==> config.mk <==
export PLATFORM = ihp-sg13g2
export DESIGN_NAME = move_sequencer
export DESIGN_NICKNAME = d
export VERILOG_FILES = /design/src/rtl/move_sequencer_pkg.sv /design/src/rtl/move_sequencer.sv
export SDC_FILE = /design/constraint.sdc
export NUM_CORES = 2
export LEC_CHECK = 0
export ABC_AREA = 1
export BUFFER_PORTS_ARGS = -buffer_cell sg13g2_buf_4
export CAP_MARGIN = 20
export CORE_AREA = 24 24 435 438
export DETAILED_ROUTE_END_ITERATION = 12
export DIE_AREA = 0 0 459 462
export PLACE_DENSITY = 0.65
export SLEW_MARGIN = 20
export SYNTH_ARGS = -nofsm -noshare
export SYNTH_HDL_FRONTEND = slang
export SYNTH_SLANG_ARGS = --single-unit
export TNS_END_PERCENT = 5
==> constraint.sdc <==
create_clock -name clk -period 27.2 [get_ports clk]
set_clock_uncertainty 0.1 [all_clocks]
set_input_delay 8.16 -clock clk [delete_from_list [all_inputs] [get_ports clk]]
set_output_delay 8.16 -clock clk [all_outputs]
set_load 0.05 [all_outputs]
==> src/rtl/move_sequencer_pkg.sv <==
// Shared widths, the "no en-passant column" code and the sequencer state encoding.
package move_sequencer_pkg;

    localparam int PIECE_BITS    = 4;
    localparam int MAX_POSITIONS = 256;

    // Bit 3 set means no en-passant column is available.
    localparam logic [3:0] EP_NONE = 4'b1000;

    typedef enum logic [3:0] {
        ST_IDLE      = 4'd0,
        ST_ROOT_EVAL = 4'd1,
        ST_ROOT_WAIT = 4'd2,
        ST_GEN       = 4'd3,
        ST_GEN_WAIT  = 4'd4,
        ST_FETCH     = 4'd5,
        ST_EVAL      = 4'd6,
        ST_EVAL_WAIT = 4'd7,
        ST_EMIT      = 4'd8,
        ST_NEXT      = 4'd9,
        ST_CLEAR     = 4'd10,
        ST_DONE      = 4'd11
    } mseq_state_e;

endpackage

==> src/rtl/move_sequencer.sv <==
// One-ply search sequencer: evaluates the root for check, generates children,
// filters out children that leave the mover in check, streams legal children.
//
// state     | meaning
// ----------+-------------------------------------------------------------
// IDLE      | waiting for start; root is registered when start is seen
// ROOT_EVAL | evaluate strobe carrying the root position
// ROOT_WAIT | wait for evaluator; latch whether the mover is in check
// GEN       | generate strobe to the move generator
// GEN_WAIT  | wait for generation; latch child count
// FETCH     | select child idx, wait out the read latency, capture child
// EVAL      | evaluate strobe carrying the captured child
// EVAL_WAIT | wait for evaluator; child legal unless mover's king attacked
// EMIT      | present legal child until the consumer accepts it
// NEXT      | advance to the next child or finish the walk
// CLEAR     | clear strobe to the move generator
// DONE      | one-cycle done with count and mate/stalemate verdict
module move_sequencer
    import move_sequencer_pkg::*;
#(
    parameter int PIECE_WIDTH        = PIECE_BITS,
    parameter int BOARD_WIDTH        = PIECE_WIDTH * 64,
    parameter int MAX_POSITIONS_LOG2 = $clog2(MAX_POSITIONS),
    parameter int READ_LATENCY       = 2
) (
    input  logic                          clk,
    input  logic                          reset,
    input  logic                          start,
    input  logic [BOARD_WIDTH-1:0]        board,
    input  logic                          white_to_move,
    input  logic [3:0]                    castle_mask,
    input  logic [3:0]                    en_passant_col,
    output logic                          busy,
    output logic                          am_board_valid,
    output logic [BOARD_WIDTH-1:0]        am_board,
    output logic                          am_white_to_move,
    output logic [3:0]                    am_castle_mask,
    output logic [3:0]                    am_en_passant_col,
    output logic [MAX_POSITIONS_LOG2-1:0] am_move_index,
    output logic                          am_clear_moves,
    input  logic                          am_moves_ready,
    input  logic [MAX_POSITIONS_LOG2-1:0] am_move_count,
    input  logic [BOARD_WIDTH-1:0]        am_board_out,
    input  logic                          am_white_to_move_out,
    input  logic [3:0]                    am_castle_mask_out,
    input  logic [3:0]                    am_en_passant_col_out,
    output logic                          at_board_valid,
    output logic [BOARD_WIDTH-1:0]        at_board,
    output logic                          at_white_to_move,
    input  logic                          at_done,
    input  logic                          at_white_in_check,
    input  logic                          at_black_in_check,
    output logic                          legal_valid,
    input  logic                          legal_ready,
    output logic [BOARD_WIDTH-1:0]        legal_board,
    output logic                          legal_white_to_move,
    output logic [3:0]                    legal_castle_mask,
    output logic [3:0]                    legal_en_passant_col,
    output logic                          done,
    output logic [MAX_POSITIONS_LOG2-1:0] legal_count,
    output logic                          checkmate,
    output logic                          stalemate
);

    localparam int WAIT_W = (READ_LATENCY < 1) ? 1 : $clog2(READ_LATENCY + 1);
    localparam logic [MAX_POSITIONS_LOG2-1:0] ONE = MAX_POSITIONS_LOG2'(1);

    mseq_state_e                   state_q, state_d;
    logic [BOARD_WIDTH-1:0]        am_board_q, am_board_d;
    logic                          am_wtm_q, am_wtm_d;
    logic [3:0]                    am_castle_q, am_castle_d;
    logic [3:0]                    am_ep_q, am_ep_d;
    logic [BOARD_WIDTH-1:0]        at_board_q, at_board_d;
    logic                          at_wtm_q, at_wtm_d;
    logic [BOARD_WIDTH-1:0]        child_board_q, child_board_d;
    logic                          child_wtm_q, child_wtm_d;
    logic [3:0]                    child_castle_q, child_castle_d;
    logic [3:0]                    child_ep_q, child_ep_d;
    logic [MAX_POSITIONS_LOG2-1:0] idx_q, idx_d;
    logic [MAX_POSITIONS_LOG2-1:0] count_q, count_d;
    logic [MAX_POSITIONS_LOG2-1:0] legal_count_q, legal_count_d;
    logic [WAIT_W-1:0]             wait_q, wait_d;
    logic                          root_in_check_q, root_in_check_d;
    logic                          mover_in_check;

    // The mover is always the root side, for the root and for every child.
    assign mover_in_check = am_wtm_q ? at_white_in_check : at_black_in_check;

    // State and datapath registers; e.p. column resets to "none".
    always_ff @(posedge clk or posedge reset) begin
        if (reset) begin
            state_q         <= ST_IDLE;
            am_board_q      <= '0;
            am_wtm_q        <= 1'b0;
            am_castle_q     <= 4'd0;
            am_ep_q         <= EP_NONE;
            at_board_q      <= '0;
            at_wtm_q        <= 1'b0;
            child_board_q   <= '0;
            child_wtm_q     <= 1'b0;
            child_castle_q  <= 4'd0;
            child_ep_q      <= 4'd0;
            idx_q           <= '0;
            count_q         <= '0;
            legal_count_q   <= '0;
            wait_q          <= '0;
            root_in_check_q <= 1'b0;
        end else begin
            state_q         <= state_d;
            am_board_q      <= am_board_d;
            am_wtm_q        <= am_wtm_d;
            am_castle_q     <= am_castle_d;
            am_ep_q         <= am_ep_d;
            at_board_q      <= at_board_d;
            at_wtm_q        <= at_wtm_d;
            child_board_q   <= child_board_d;
            child_wtm_q     <= child_wtm_d;
            child_castle_q  <= child_castle_d;
            child_ep_q      <= child_ep_d;
            idx_q           <= idx_d;
            count_q         <= count_d;
            legal_count_q   <= legal_count_d;
            wait_q          <= wait_d;
            root_in_check_q <= root_in_check_d;
        end
    end

    // Next-state and datapath updates for the ply walk.
    always_comb begin
        state_d         = state_q;
        am_board_d      = am_board_q;
        am_wtm_d        = am_wtm_q;
        am_castle_d     = am_castle_q;
        am_ep_d         = am_ep_q;
        at_board_d      = at_board_q;
        at_wtm_d        = at_wtm_q;
        child_board_d   = child_board_q;
        child_wtm_d     = child_wtm_q;
        child_castle_d  = child_castle_q;
        child_ep_d      = child_ep_q;
        idx_d           = idx_q;
        count_d         = count_q;
        legal_count_d   = legal_count_q;
        wait_d          = wait_q;
        root_in_check_d = root_in_check_q;
        unique case (state_q)
            ST_IDLE: begin
                if (start) begin
                    am_board_d    = board;
                    am_wtm_d      = white_to_move;
                    am_castle_d   = castle_mask;
                    am_ep_d       = en_passant_col;
                    at_board_d    = board;
                    at_wtm_d      = white_to_move;
                    legal_count_d = '0;
                    idx_d         = '0;
                    state_d       = ST_ROOT_EVAL;
                end
            end
            ST_ROOT_EVAL: state_d = ST_ROOT_WAIT;
            ST_ROOT_WAIT: begin
                if (at_done) begin
                    root_in_check_d = mover_in_check;
                    state_d         = ST_GEN;
                end
            end
            ST_GEN: state_d = ST_GEN_WAIT;
            ST_GEN_WAIT: begin
                if (am_moves_ready) begin
                    count_d = am_move_count;
                    if (am_move_count == '0) begin
                        state_d = ST_CLEAR;
                    end else begin
                        idx_d   = '0;
                        wait_d  = WAIT_W'(READ_LATENCY);
                        state_d = ST_FETCH;
                    end
                end
            end
            ST_FETCH: begin
                if (wait_q == '0) begin
                    child_board_d  = am_board_out;
                    child_wtm_d    = am_white_to_move_out;
                    child_castle_d = am_castle_mask_out;
                    child_ep_d     = am_en_passant_col_out;
                    at_board_d     = am_board_out;
                    at_wtm_d       = am_white_to_move_out;
                    state_d        = ST_EVAL;
                end else begin
                    wait_d = wait_q - WAIT_W'(1);
                end
            end
            ST_EVAL: state_d = ST_EVAL_WAIT;
            ST_EVAL_WAIT: begin
                if (at_done) begin
                    state_d = mover_in_check ? ST_NEXT : ST_EMIT;
                end
            end
            ST_EMIT: begin
                if (legal_ready) begin
                    legal_count_d = legal_count_q + ONE;
                    state_d       = ST_NEXT;
                end
            end
            ST_NEXT: begin
                if (idx_q == count_q - ONE) begin
                    state_d = ST_CLEAR;
                end else begin
                    idx_d   = idx_q + ONE;
                    wait_d  = WAIT_W'(READ_LATENCY);
                    state_d = ST_FETCH;
                end
            end
            ST_CLEAR: state_d = ST_DONE;
            ST_DONE:  state_d = ST_IDLE;
            default:  state_d = ST_IDLE;
        endcase
    end

    assign busy                 = (state_q != ST_IDLE);
    assign am_board_valid       = (state_q == ST_GEN);
    assign am_board             = am_board_q;
    assign am_white_to_move     = am_wtm_q;
    assign am_castle_mask       = am_castle_q;
    assign am_en_passant_col    = am_ep_q;
    assign am_move_index        = idx_q;
    assign am_clear_moves       = (state_q == ST_CLEAR);
    assign at_board_valid       = (state_q == ST_ROOT_EVAL) || (state_q == ST_EVAL);
    assign at_board             = at_board_q;
    assign at_white_to_move     = at_wtm_q;
    assign legal_valid          = (state_q == ST_EMIT);
    assign legal_board          = child_board_q;
    assign legal_white_to_move  = child_wtm_q;
    assign legal_castle_mask    = child_castle_q;
    assign legal_en_passant_col = child_ep_q;
    assign done                 = (state_q == ST_DONE);
    assign legal_count          = legal_count_q;
    assign checkmate            = done && (legal_count_q == '0) && root_in_check_q;
    assign stalemate            = done && (legal_count_q == '0) && !root_in_check_q;

endmodule

==> ihp-sg13g2_excerpts/config.mk <==
# Excerpt of ihp-sg13g2/config.mk
# The design's config.mk overrides what is set with ?=.
export DONT_USE_CELLS += \
sg13g2_lgcp_1 \
sg13g2_sighold \
sg13g2_slgcp_1 \
sg13g2_dfrbp_2
export CORE_MARGIN ?= 17.5
export PLACE_DENSITY ?= 0.65
export MIN_ROUTING_LAYER    ?= Metal2
export MAX_ROUTING_LAYER    ?= Metal5
==> ihp-sg13g2_excerpts/tech.lef <==
# Excerpt of ihp-sg13g2/lef/sg13g2_tech.lef
LAYER Metal1
  TYPE ROUTING ;
  DIRECTION HORIZONTAL ;
  PITCH 0.42 ;
  WIDTH 0.16 ;
END Metal1
LAYER Metal2
  TYPE ROUTING ;
  DIRECTION VERTICAL ;
  PITCH 0.48 ;
  WIDTH 0.20 ;
END Metal2
LAYER Metal3
  TYPE ROUTING ;
  DIRECTION HORIZONTAL ;
  PITCH 0.42 ;
  WIDTH 0.20 ;
END Metal3
LAYER Metal4
  TYPE ROUTING ;
  DIRECTION VERTICAL ;
  PITCH 0.48 ;
  WIDTH 0.20 ;
END Metal4
LAYER Metal5
  TYPE ROUTING ;
  DIRECTION HORIZONTAL ;
  PITCH 0.42 ;
  WIDTH 0.20 ;
END Metal5
# Excerpt of ihp-sg13g2/lef/sg13g2_stdcell.lef
SITE CoreSite
  CLASS CORE ;
  SIZE 0.48 BY 3.78 ;
END CoreSite
==> ihp-sg13g2_excerpts/setRC.tcl <==
# Excerpt of ihp-sg13g2/setRC.tcl
# Resistance in kohm and capacitance in pF, per um of wire. Final timing uses extracted values instead.
set_layer_rc -layer Metal2 -resistance 2.53519E-03 -capacitance 1.69121E-04
set_layer_rc -layer Metal3 -resistance 1.54329E-03 -capacitance 1.82832E-04
set_layer_rc -layer Metal4 -resistance 6.31424E-04 -capacitance 1.66454E-04
set_layer_rc -layer Metal5 -resistance 6.84051E-04 -capacitance 8.57431E-05
set_wire_rc -signal -resistance 2.07259E-03 -capacitance 1.73072E-04
set_wire_rc -clock -resistance 2.48603E-03 -capacitance 1.44812E-04
==> ihp-sg13g2_excerpts/cells.lib <==
/* An excerpt, not the whole library; the values are those that the flow read. It holds, for a
   selection of cell families, the type with the most total area after synthesis. It also covers
   part of the worst setup path after synthesis. Some of that path's arcs have their delay table,
   with only the index points near the path's slews and loads. Everything else is left out. */
/* ihp-sg13g2/lib/sg13g2_stdcell_typ_1p20V_25C.lib */
library (sg13g2_stdcell_typ_1p20V_25C) {
  delay_model : table_lookup;
  capacitive_load_unit (1,pf);
  leakage_power_unit : "1pW";
  time_unit : "1ns";
  voltage_unit : "1V";
  input_threshold_pct_fall : 50;
  input_threshold_pct_rise : 50;
  nom_temperature : 25;
  nom_voltage : 1.2;
  output_threshold_pct_fall : 50;
  output_threshold_pct_rise : 50;
  slew_lower_threshold_pct_fall : 20;
  slew_lower_threshold_pct_rise : 20;
  slew_upper_threshold_pct_fall : 80;
  slew_upper_threshold_pct_rise : 80;
  operating_conditions (sg13g2_stdcell_typ_1p20V_25C) {
    process : 1;
    temperature : 25;
    voltage : 1.2;
  }
  lu_table_template (TIMING_DELAY_7x7ds1) {
    variable_1 : input_net_transition;
    variable_2 : total_output_net_capacitance;
  }
  cell (sg13g2_a21oi_1) {
    area : 9.072;
    cell_leakage_power : 114.477;
    pin (Y) {
      direction : "output";
      function : "!((A1*A2)+B1)";
    }
    pin (A1) {
      direction : "input";
      capacitance : 0.00301392;
    }
    pin (A2) {
      direction : "input";
      capacitance : 0.00304949;
    }
    pin (B1) {
      direction : "input";
      capacitance : 0.00287829;
    }
  }
  cell (sg13g2_buf_8) {
    area : 23.5872;
    pin (X) {
      direction : "output";
      function : "A";
      timing () {
        related_pin : "A";
        timing_sense : positive_unate;
        timing_type : combinational;
        cell_rise (TIMING_DELAY_7x7ds1) {
          index_1 ("0.0186, 0.0966");
          index_2 ("0.001, 0.1872");
          values ( \
            "0.0558704, 0.128711", \
            "0.0936785, 0.167695" \
          );
        }
      }
    }
    pin (A) {
      direction : "input";
      capacitance : 0.00856578;
    }
  }
  cell (sg13g2_dfrbpq_1) {
    area : 48.9888;
    cell_leakage_power : 510.516;
    pin (Q) {
      direction : "output";
      function : "IQ";
      timing () {
        related_pin : "CLK";
        timing_sense : non_unate;
        timing_type : rising_edge;
        cell_rise (TIMING_DELAY_7x7ds1) {
          index_1 ("0.0186, 0.0966");
          index_2 ("0.001, 0.0234");
          values ( \
            "0.156312, 0.221556", \
            "0.193883, 0.259702" \
          );
        }
      }
    }
    pin (CLK) {
      direction : "input";
      capacitance : 0.00276968;
    }
    pin (D) {
      direction : "input";
      capacitance : 0.00141962;
    }
    pin (RESET_B) {
      direction : "input";
      capacitance : 0.00508666;
    }
    ff (IQ,IQN) {
      clear : "RESET_B'";
      clocked_on : "CLK";
      next_state : "D";
    }
  }
  cell (sg13g2_inv_1) {
    area : 5.4432;
    cell_leakage_power : 63.0032;
    pin (Y) {
      direction : "output";
      function : "!(A)";
      timing () {
        related_pin : "A";
        timing_sense : negative_unate;
        timing_type : combinational;
        cell_fall (TIMING_DELAY_7x7ds1) {
          index_1 ("0.0186, 0.0966, 0.174");
          index_2 ("0.001, 0.0234");
          values ( \
            "0.0198838, 0.0721482", \
            "0.0396842, 0.11785", \
            "0.0504068, 0.151895" \
          );
        }
      }
    }
    pin (A) {
      direction : "input";
      capacitance : 0.00286745;
    }
  }
  cell (sg13g2_mux2_1) {
    area : 18.144;
    cell_leakage_power : 246.339;
    pin (X) {
      direction : "output";
      function : "(!S*A0)+(S*A1)";
    }
    pin (A0) {
      direction : "input";
      capacitance : 0.00278055;
    }
    pin (A1) {
      direction : "input";
      capacitance : 0.00288461;
    }
    pin (S) {
      direction : "input";
      capacitance : 0.00505031;
    }
  }
  cell (sg13g2_nand3_1) {
    area : 9.072;
    pin (Y) {
      direction : "output";
      function : "!(A*B*C)";
      timing () {
        related_pin : "C";
        timing_sense : negative_unate;
        timing_type : combinational;
        cell_fall (TIMING_DELAY_7x7ds1) {
          index_1 ("0.3294, 0.6408");
          index_2 ("0.001, 0.0234");
          values ( \
            "0.123249, 0.295429", \
            "0.153729, 0.37037" \
          );
        }
      }
    }
    pin (A) {
      direction : "input";
      capacitance : 0.00287977;
    }
    pin (B) {
      direction : "input";
      capacitance : 0.00300949;
    }
    pin (C) {
      direction : "input";
      capacitance : 0.00297917;
    }
  }
  cell (sg13g2_nor2_1) {
    area : 7.2576;
    cell_leakage_power : 82.9235;
    pin (Y) {
      direction : "output";
      function : "!(A+B)";
      timing () {
        related_pin : "B";
        timing_sense : negative_unate;
        timing_type : combinational;
        cell_rise (TIMING_DELAY_7x7ds1) {
          index_1 ("0.0186, 0.0966, 0.174");
          index_2 ("0.001, 0.0234, 0.039, 0.0648");
          values ( \
            "0.0354437, 0.167884, 0.257977, 0.406183", \
            "0.0583183, 0.203188, 0.293381, 0.442158", \
            "0.0706742, 0.236449, 0.327929, 0.476635" \
          );
        }
      }
    }
    pin (A) {
      direction : "input";
      capacitance : 0.00304068;
    }
    pin (B) {
      direction : "input";
      capacitance : 0.00291906;
    }
  }
}
# Use of the excerpt's cells after synthesis
# cell count area_um2
set synth_cells_by_type {}
lappend synth_cells_by_type {dfrbpq_1 818 40072.8}
lappend synth_cells_by_type {a21oi_1 777 7048.9}
lappend synth_cells_by_type {nor2_1 814 5907.7}
lappend synth_cells_by_type {mux2_1 274 4971.5}
lappend synth_cells_by_type {inv_1 292 1589.4}
lappend synth_cells_by_type {buf_8 32 754.8}
lappend synth_cells_by_type {nand3_1 10 90.7}
lappend synth_cells_by_type {{other types (24)} 345 3055.3}
lappend synth_cells_by_type {total 3362 63491.2}

# Slew, load and delay along the worst setup path after synthesis
# OpenSTA, ideal clock, no wires.
dict set report synth_path_start {
  path_kind {reg-to-output}
  launch_clock_arrival_ns 0.0000
}
# cell pins edges input_slew_ns fanout output_load_pF cell_delay_ns out_arrival_ns
set synth_path_arcs {}
lappend synth_path_arcs {dfrbpq_1 {CLK to Q} {rise to rise} 0.0000 1 0.0087 0.1698 0.1698}
lappend synth_path_arcs {buf_8 {A to X} {rise to rise} 0.0467 6 0.0214 0.0775 0.2473}
lappend synth_path_arcs {inv_1 {A to Y} {rise to fall} 0.0255 1 0.0028 0.0261 0.2734}
lappend synth_path_arcs {nor2_1 {B to Y} {fall to rise} 0.0170 1 0.0029 0.0463 0.3197}
lappend synth_path_arcs {inv_1 {A to Y} {rise to fall} 0.0431 3 0.0088 0.0470 0.3668}
lappend synth_path_arcs {nor2_1 {B to Y} {fall to rise} 0.0373 2 0.0531 0.3476 0.7143}
lappend synth_path_arcs {nand3_1 {C to Y} {rise to fall} 0.4458 2 0.0057 0.1742 0.8885}
lappend synth_path_arcs {nor2b_1 {A to Y} {fall to rise} 0.1120 1 0.0500 0.3640 1.2525}
dict set report synth_capture {
  arrival_time_ns 1.2525
  required_time_ns 18.9400
  path_slack_ns 17.6875
}

==> results.sh <==
export IMPL_status="finished with violations"
export IMPL_violations="max-fanout violations"
export IMPL_cp_max_fo=8
export IMPL_crit_arrival_ps=10980
export IMPL_synthTopCellsByArea="dfrbpq_1, a21oi_1, nor2_1"
export IMPL_n_tap_cell=0
export IMPL_die_h_um=462
export IMPL_setup_ws_ps=16300
export IMPL_diodes=0
export IMPL_pre_cts_slack_ps=15900
export IMPL_worst_pin_slew_ps=512
export IMPL_cts_buffers=120
export IMPL_num_rows=108
export IMPL_gp_congestion=0.650
export IMPL_drtAntennaViolNets=0
export IMPL_fin_setup_tns_ps=0
export IMPL_synth_common_cells="dfrbpq_1, nor2_1, a21oi_1"
export IMPL_gr_total_overflow=0
export IMPL_core_sq_um=168000
export IMPL_initial_utilization_pct=37.9
export IMPL_firstDrtPassIters=5
export IMPL_ys_warn_count=1
export IMPL_grt_pass1_wl_um=295000
export IMPL_cts_root_buffer_cell="buf_16"
export IMPL_crit_type="input pin to asynchronous set/reset pin"
export IMPL_synth_area_sq_um=63500
export IMPL_cp_top_family="buffers and inverters"
export IMPL_rsz0062_at_grt="no"
export IMPL_cp_common_cell="buf_1"
export IMPL_path_buf_inv=13
export IMPL_p_leak_nw=5670
export IMPL_maxSlewViolCount=0
export IMPL_clock_path_buffers=3
export IMPL_vias=30300
export IMPL_peakVddDrop_mv=1.81
export IMPL_synth_seq_cells=818
export IMPL_synthFlopType="dfrbpq_1"
export IMPL_swShare_pct=37.1
export IMPL_die_w_um=459
export IMPL_critPathLaunchType="input pin"
export IMPL_fmax_ghz=0.0918
export IMPL_area_growth_synth_to_final_pct=41.4
export IMPL_syn_area_per_cell_sq_um=18.9
export IMPL_synth_nets=3908
export IMPL_track_usage_pct=12.9
export IMPL_drc_errors=0
export IMPL_synth_seq_area_share_pct=63.1
export IMPL_synthMostInstantiatedCell="dfrbpq_1"
export IMPL_max_stage_delay_ps=270
export IMPL_wl_per_cell_um=43.5
export IMPL_cts_hold_buf=0
export IMPL_layout_drive_gt1_share_pct=29.8
export IMPL_grt_pass1_vias=31400
export IMPL_syn_inst=3362
export IMPL_p_sw_mw=2.42
export IMPL_dieArea_sq_um=212000
export IMPL_seqPwrFrac_pct=41.3
export IMPL_cts_resized=0
export IMPL_endpoint_kind="asynchronous set/reset pin"
export IMPL_synth_top_area_share_pct=63.1
export IMPL_power_mw=6.54
export IMPL_crit_slowest_cell="buf_1"
export IMPL_crit_required_ps=27280
export IMPL_hp_class="register to register"
export IMPL_p_per_area_nw_per_um2=72.8
export IMPL_nets=5592
export IMPL_hold_viol=0
export IMPL_insertion_delay_ps=360
export IMPL_setup_violations=0
export IMPL_finalWirelength_um=220000
export IMPL_dp_hpwl_um=191000
export IMPL_cts_htree_levels=4
export IMPL_crit_chain="buf_4, inv_1, buf_1, buf_1, buf_1, buf_1, buf_1, buf_1, buf_1, buf_1, buf_1, buf_1, buf_1"
export IMPL_maxCapViolCount=0
export IMPL_grt_max_degree=17
export IMPL_antenna_found_initial=0
export IMPL_vias_per_cell=5.99
export IMPL_drv_fanout=1
export IMPL_synth_top_cell_by_area="dfrbpq_1"
export IMPL_cts_setup_buffers=0
export IMPL_final_core_util_pct=53.5
export IMPL_power_internal_mw=4.11
export IMPL_io_buffers=1356
export IMPL_synth_cell_types=31
export IMPL_p_clk_share_pct=16.2
export IMPL_timing_final_crit_period_ps=10900
export IMPL_drtIter0Drc=1786
export IMPL_io_pins=1357
export IMPL_combPwrFrac_pct=42.5
export IMPL_maxSlewHeadroom_pct=79.6
export IMPL_cts_tree="done"
export IMPL_cts_sinks=818
export IMPL_fin_crit_sh_pct=40.1
export IMPL_clkTransAtPathRegs_ps=20
power by group through the flow:
stage                     sequential [mW]  clock [mW]  combinational, mW
final                                2.70        1.06               2.78
after global routing                 2.74        1.10               2.93
after CTS                            2.70        1.06               2.78
after detailed placement             2.70           0               2.78
after global placement               2.69           0               2.75
after floorplan                      3.65           0              0.787
per-stage QoR:
stage | instance area [sq um] | instances | hold WS, ps
2_1_floorplan | 63500 | 3362 | 176
3_3_place_gp | 83800 | 4924 | 187
3_5_place_dp | 83800 | 4924 | 191
4_1_cts | 89700 | 5054 | 200
5_1_grt | 89700 | 5054 | 214
6_report | 89700 | 5054 | 201
worst register-to-register path, stage by stage (launching register included):
cell	delay, ps
dfrbpq_1	230
inv_2	50
nor2_1	160
inv_2	70
nor2_1	360
inv_2	100
a21oi_1	420
buf_1	260
buf_1	220
buf_1	250
buf_1	220
buf_1	160
buf_1	180
buf_1	180
buf_1	170
nor2_1	60
a21oi_1	60
cell families (layout without fill, tap and decap cells):
| logic type | count (synthesis) | in the layout | share of synthesized area [%] |
|---|---|---|---|
| mux | 274 | 274 | 7.83 |
| simple gates | 943 | 943 | 11.0 |
| compound gates | 800 | 800 | 11.5 |
| flops | 818 | 818 | 63.1 |
| buf+inv | 522 | 2214 | 6.44 |
| xor+xnor | 5 | 5 | 0.114 |
area by class of cell:
type,instances,area [sq um]
clock buffers,130,5900
flip-flops and latches,818,40100
fillers,8944,78000
inverters,298,1640
repair buffers,1786,22800
multi-input cells,2022,19300
sequential cells by signal, indices dropped and copies added (netlist names):
register and cells:
wait_q 2, am_castle_mask 4, root_in_check_q 1, am_en_passant_col 4, legal_white_to_move 1, am_white_to_move 1, state_q 4, am_move_index 8
am_board 256, legal_board 256, legal_count 8, legal_castle_mask 4, at_board 256, legal_en_passant_col 4, at_white_to_move 1, count_q 8
placed cells by master, fill, tap and decap left out, types with 5 or more instances in the layout:
master and n:
nand3_1 10, inv_2 5, buf_16 130, nand4_1 6, nor2_1 814, mux2_1 274, nor2_2 5, a21oi_1 777
nor3_1 11, dfrbpq_1 818, nor2b_1 5, inv_1 292, nand2_1 72, o21ai_1 17, buf_1 430, buf_4 1356
layer usage:
metal   wire length, um  track usage, %
Metal5               43               0
Metal4             5620           0.341
Metal3           105000            22.2
Metal2           109000            29.7
path summary, 6_finish.rpt:
| kind | slack (ps) | to | depth (start not counted) | from |
|---|---|---|---|---|
| min reg2reg | 200 | count_q[7] | 2 | count_q[7] |
| max | 16300 | legal_board[205] | 13 | reset |
| min | 200 | count_q[7] | 2 | count_q[7] |
| max reg2reg | 23850 | at_board[21] | 16 | state_q[2] |
| min in group asynchronous | 8060 | legal_board[84] | 2 | reset |
| max in group clk | 16730 | am_board[37] | 15 | start |
No activity file was read; power rests on OpenSTA's default activity.
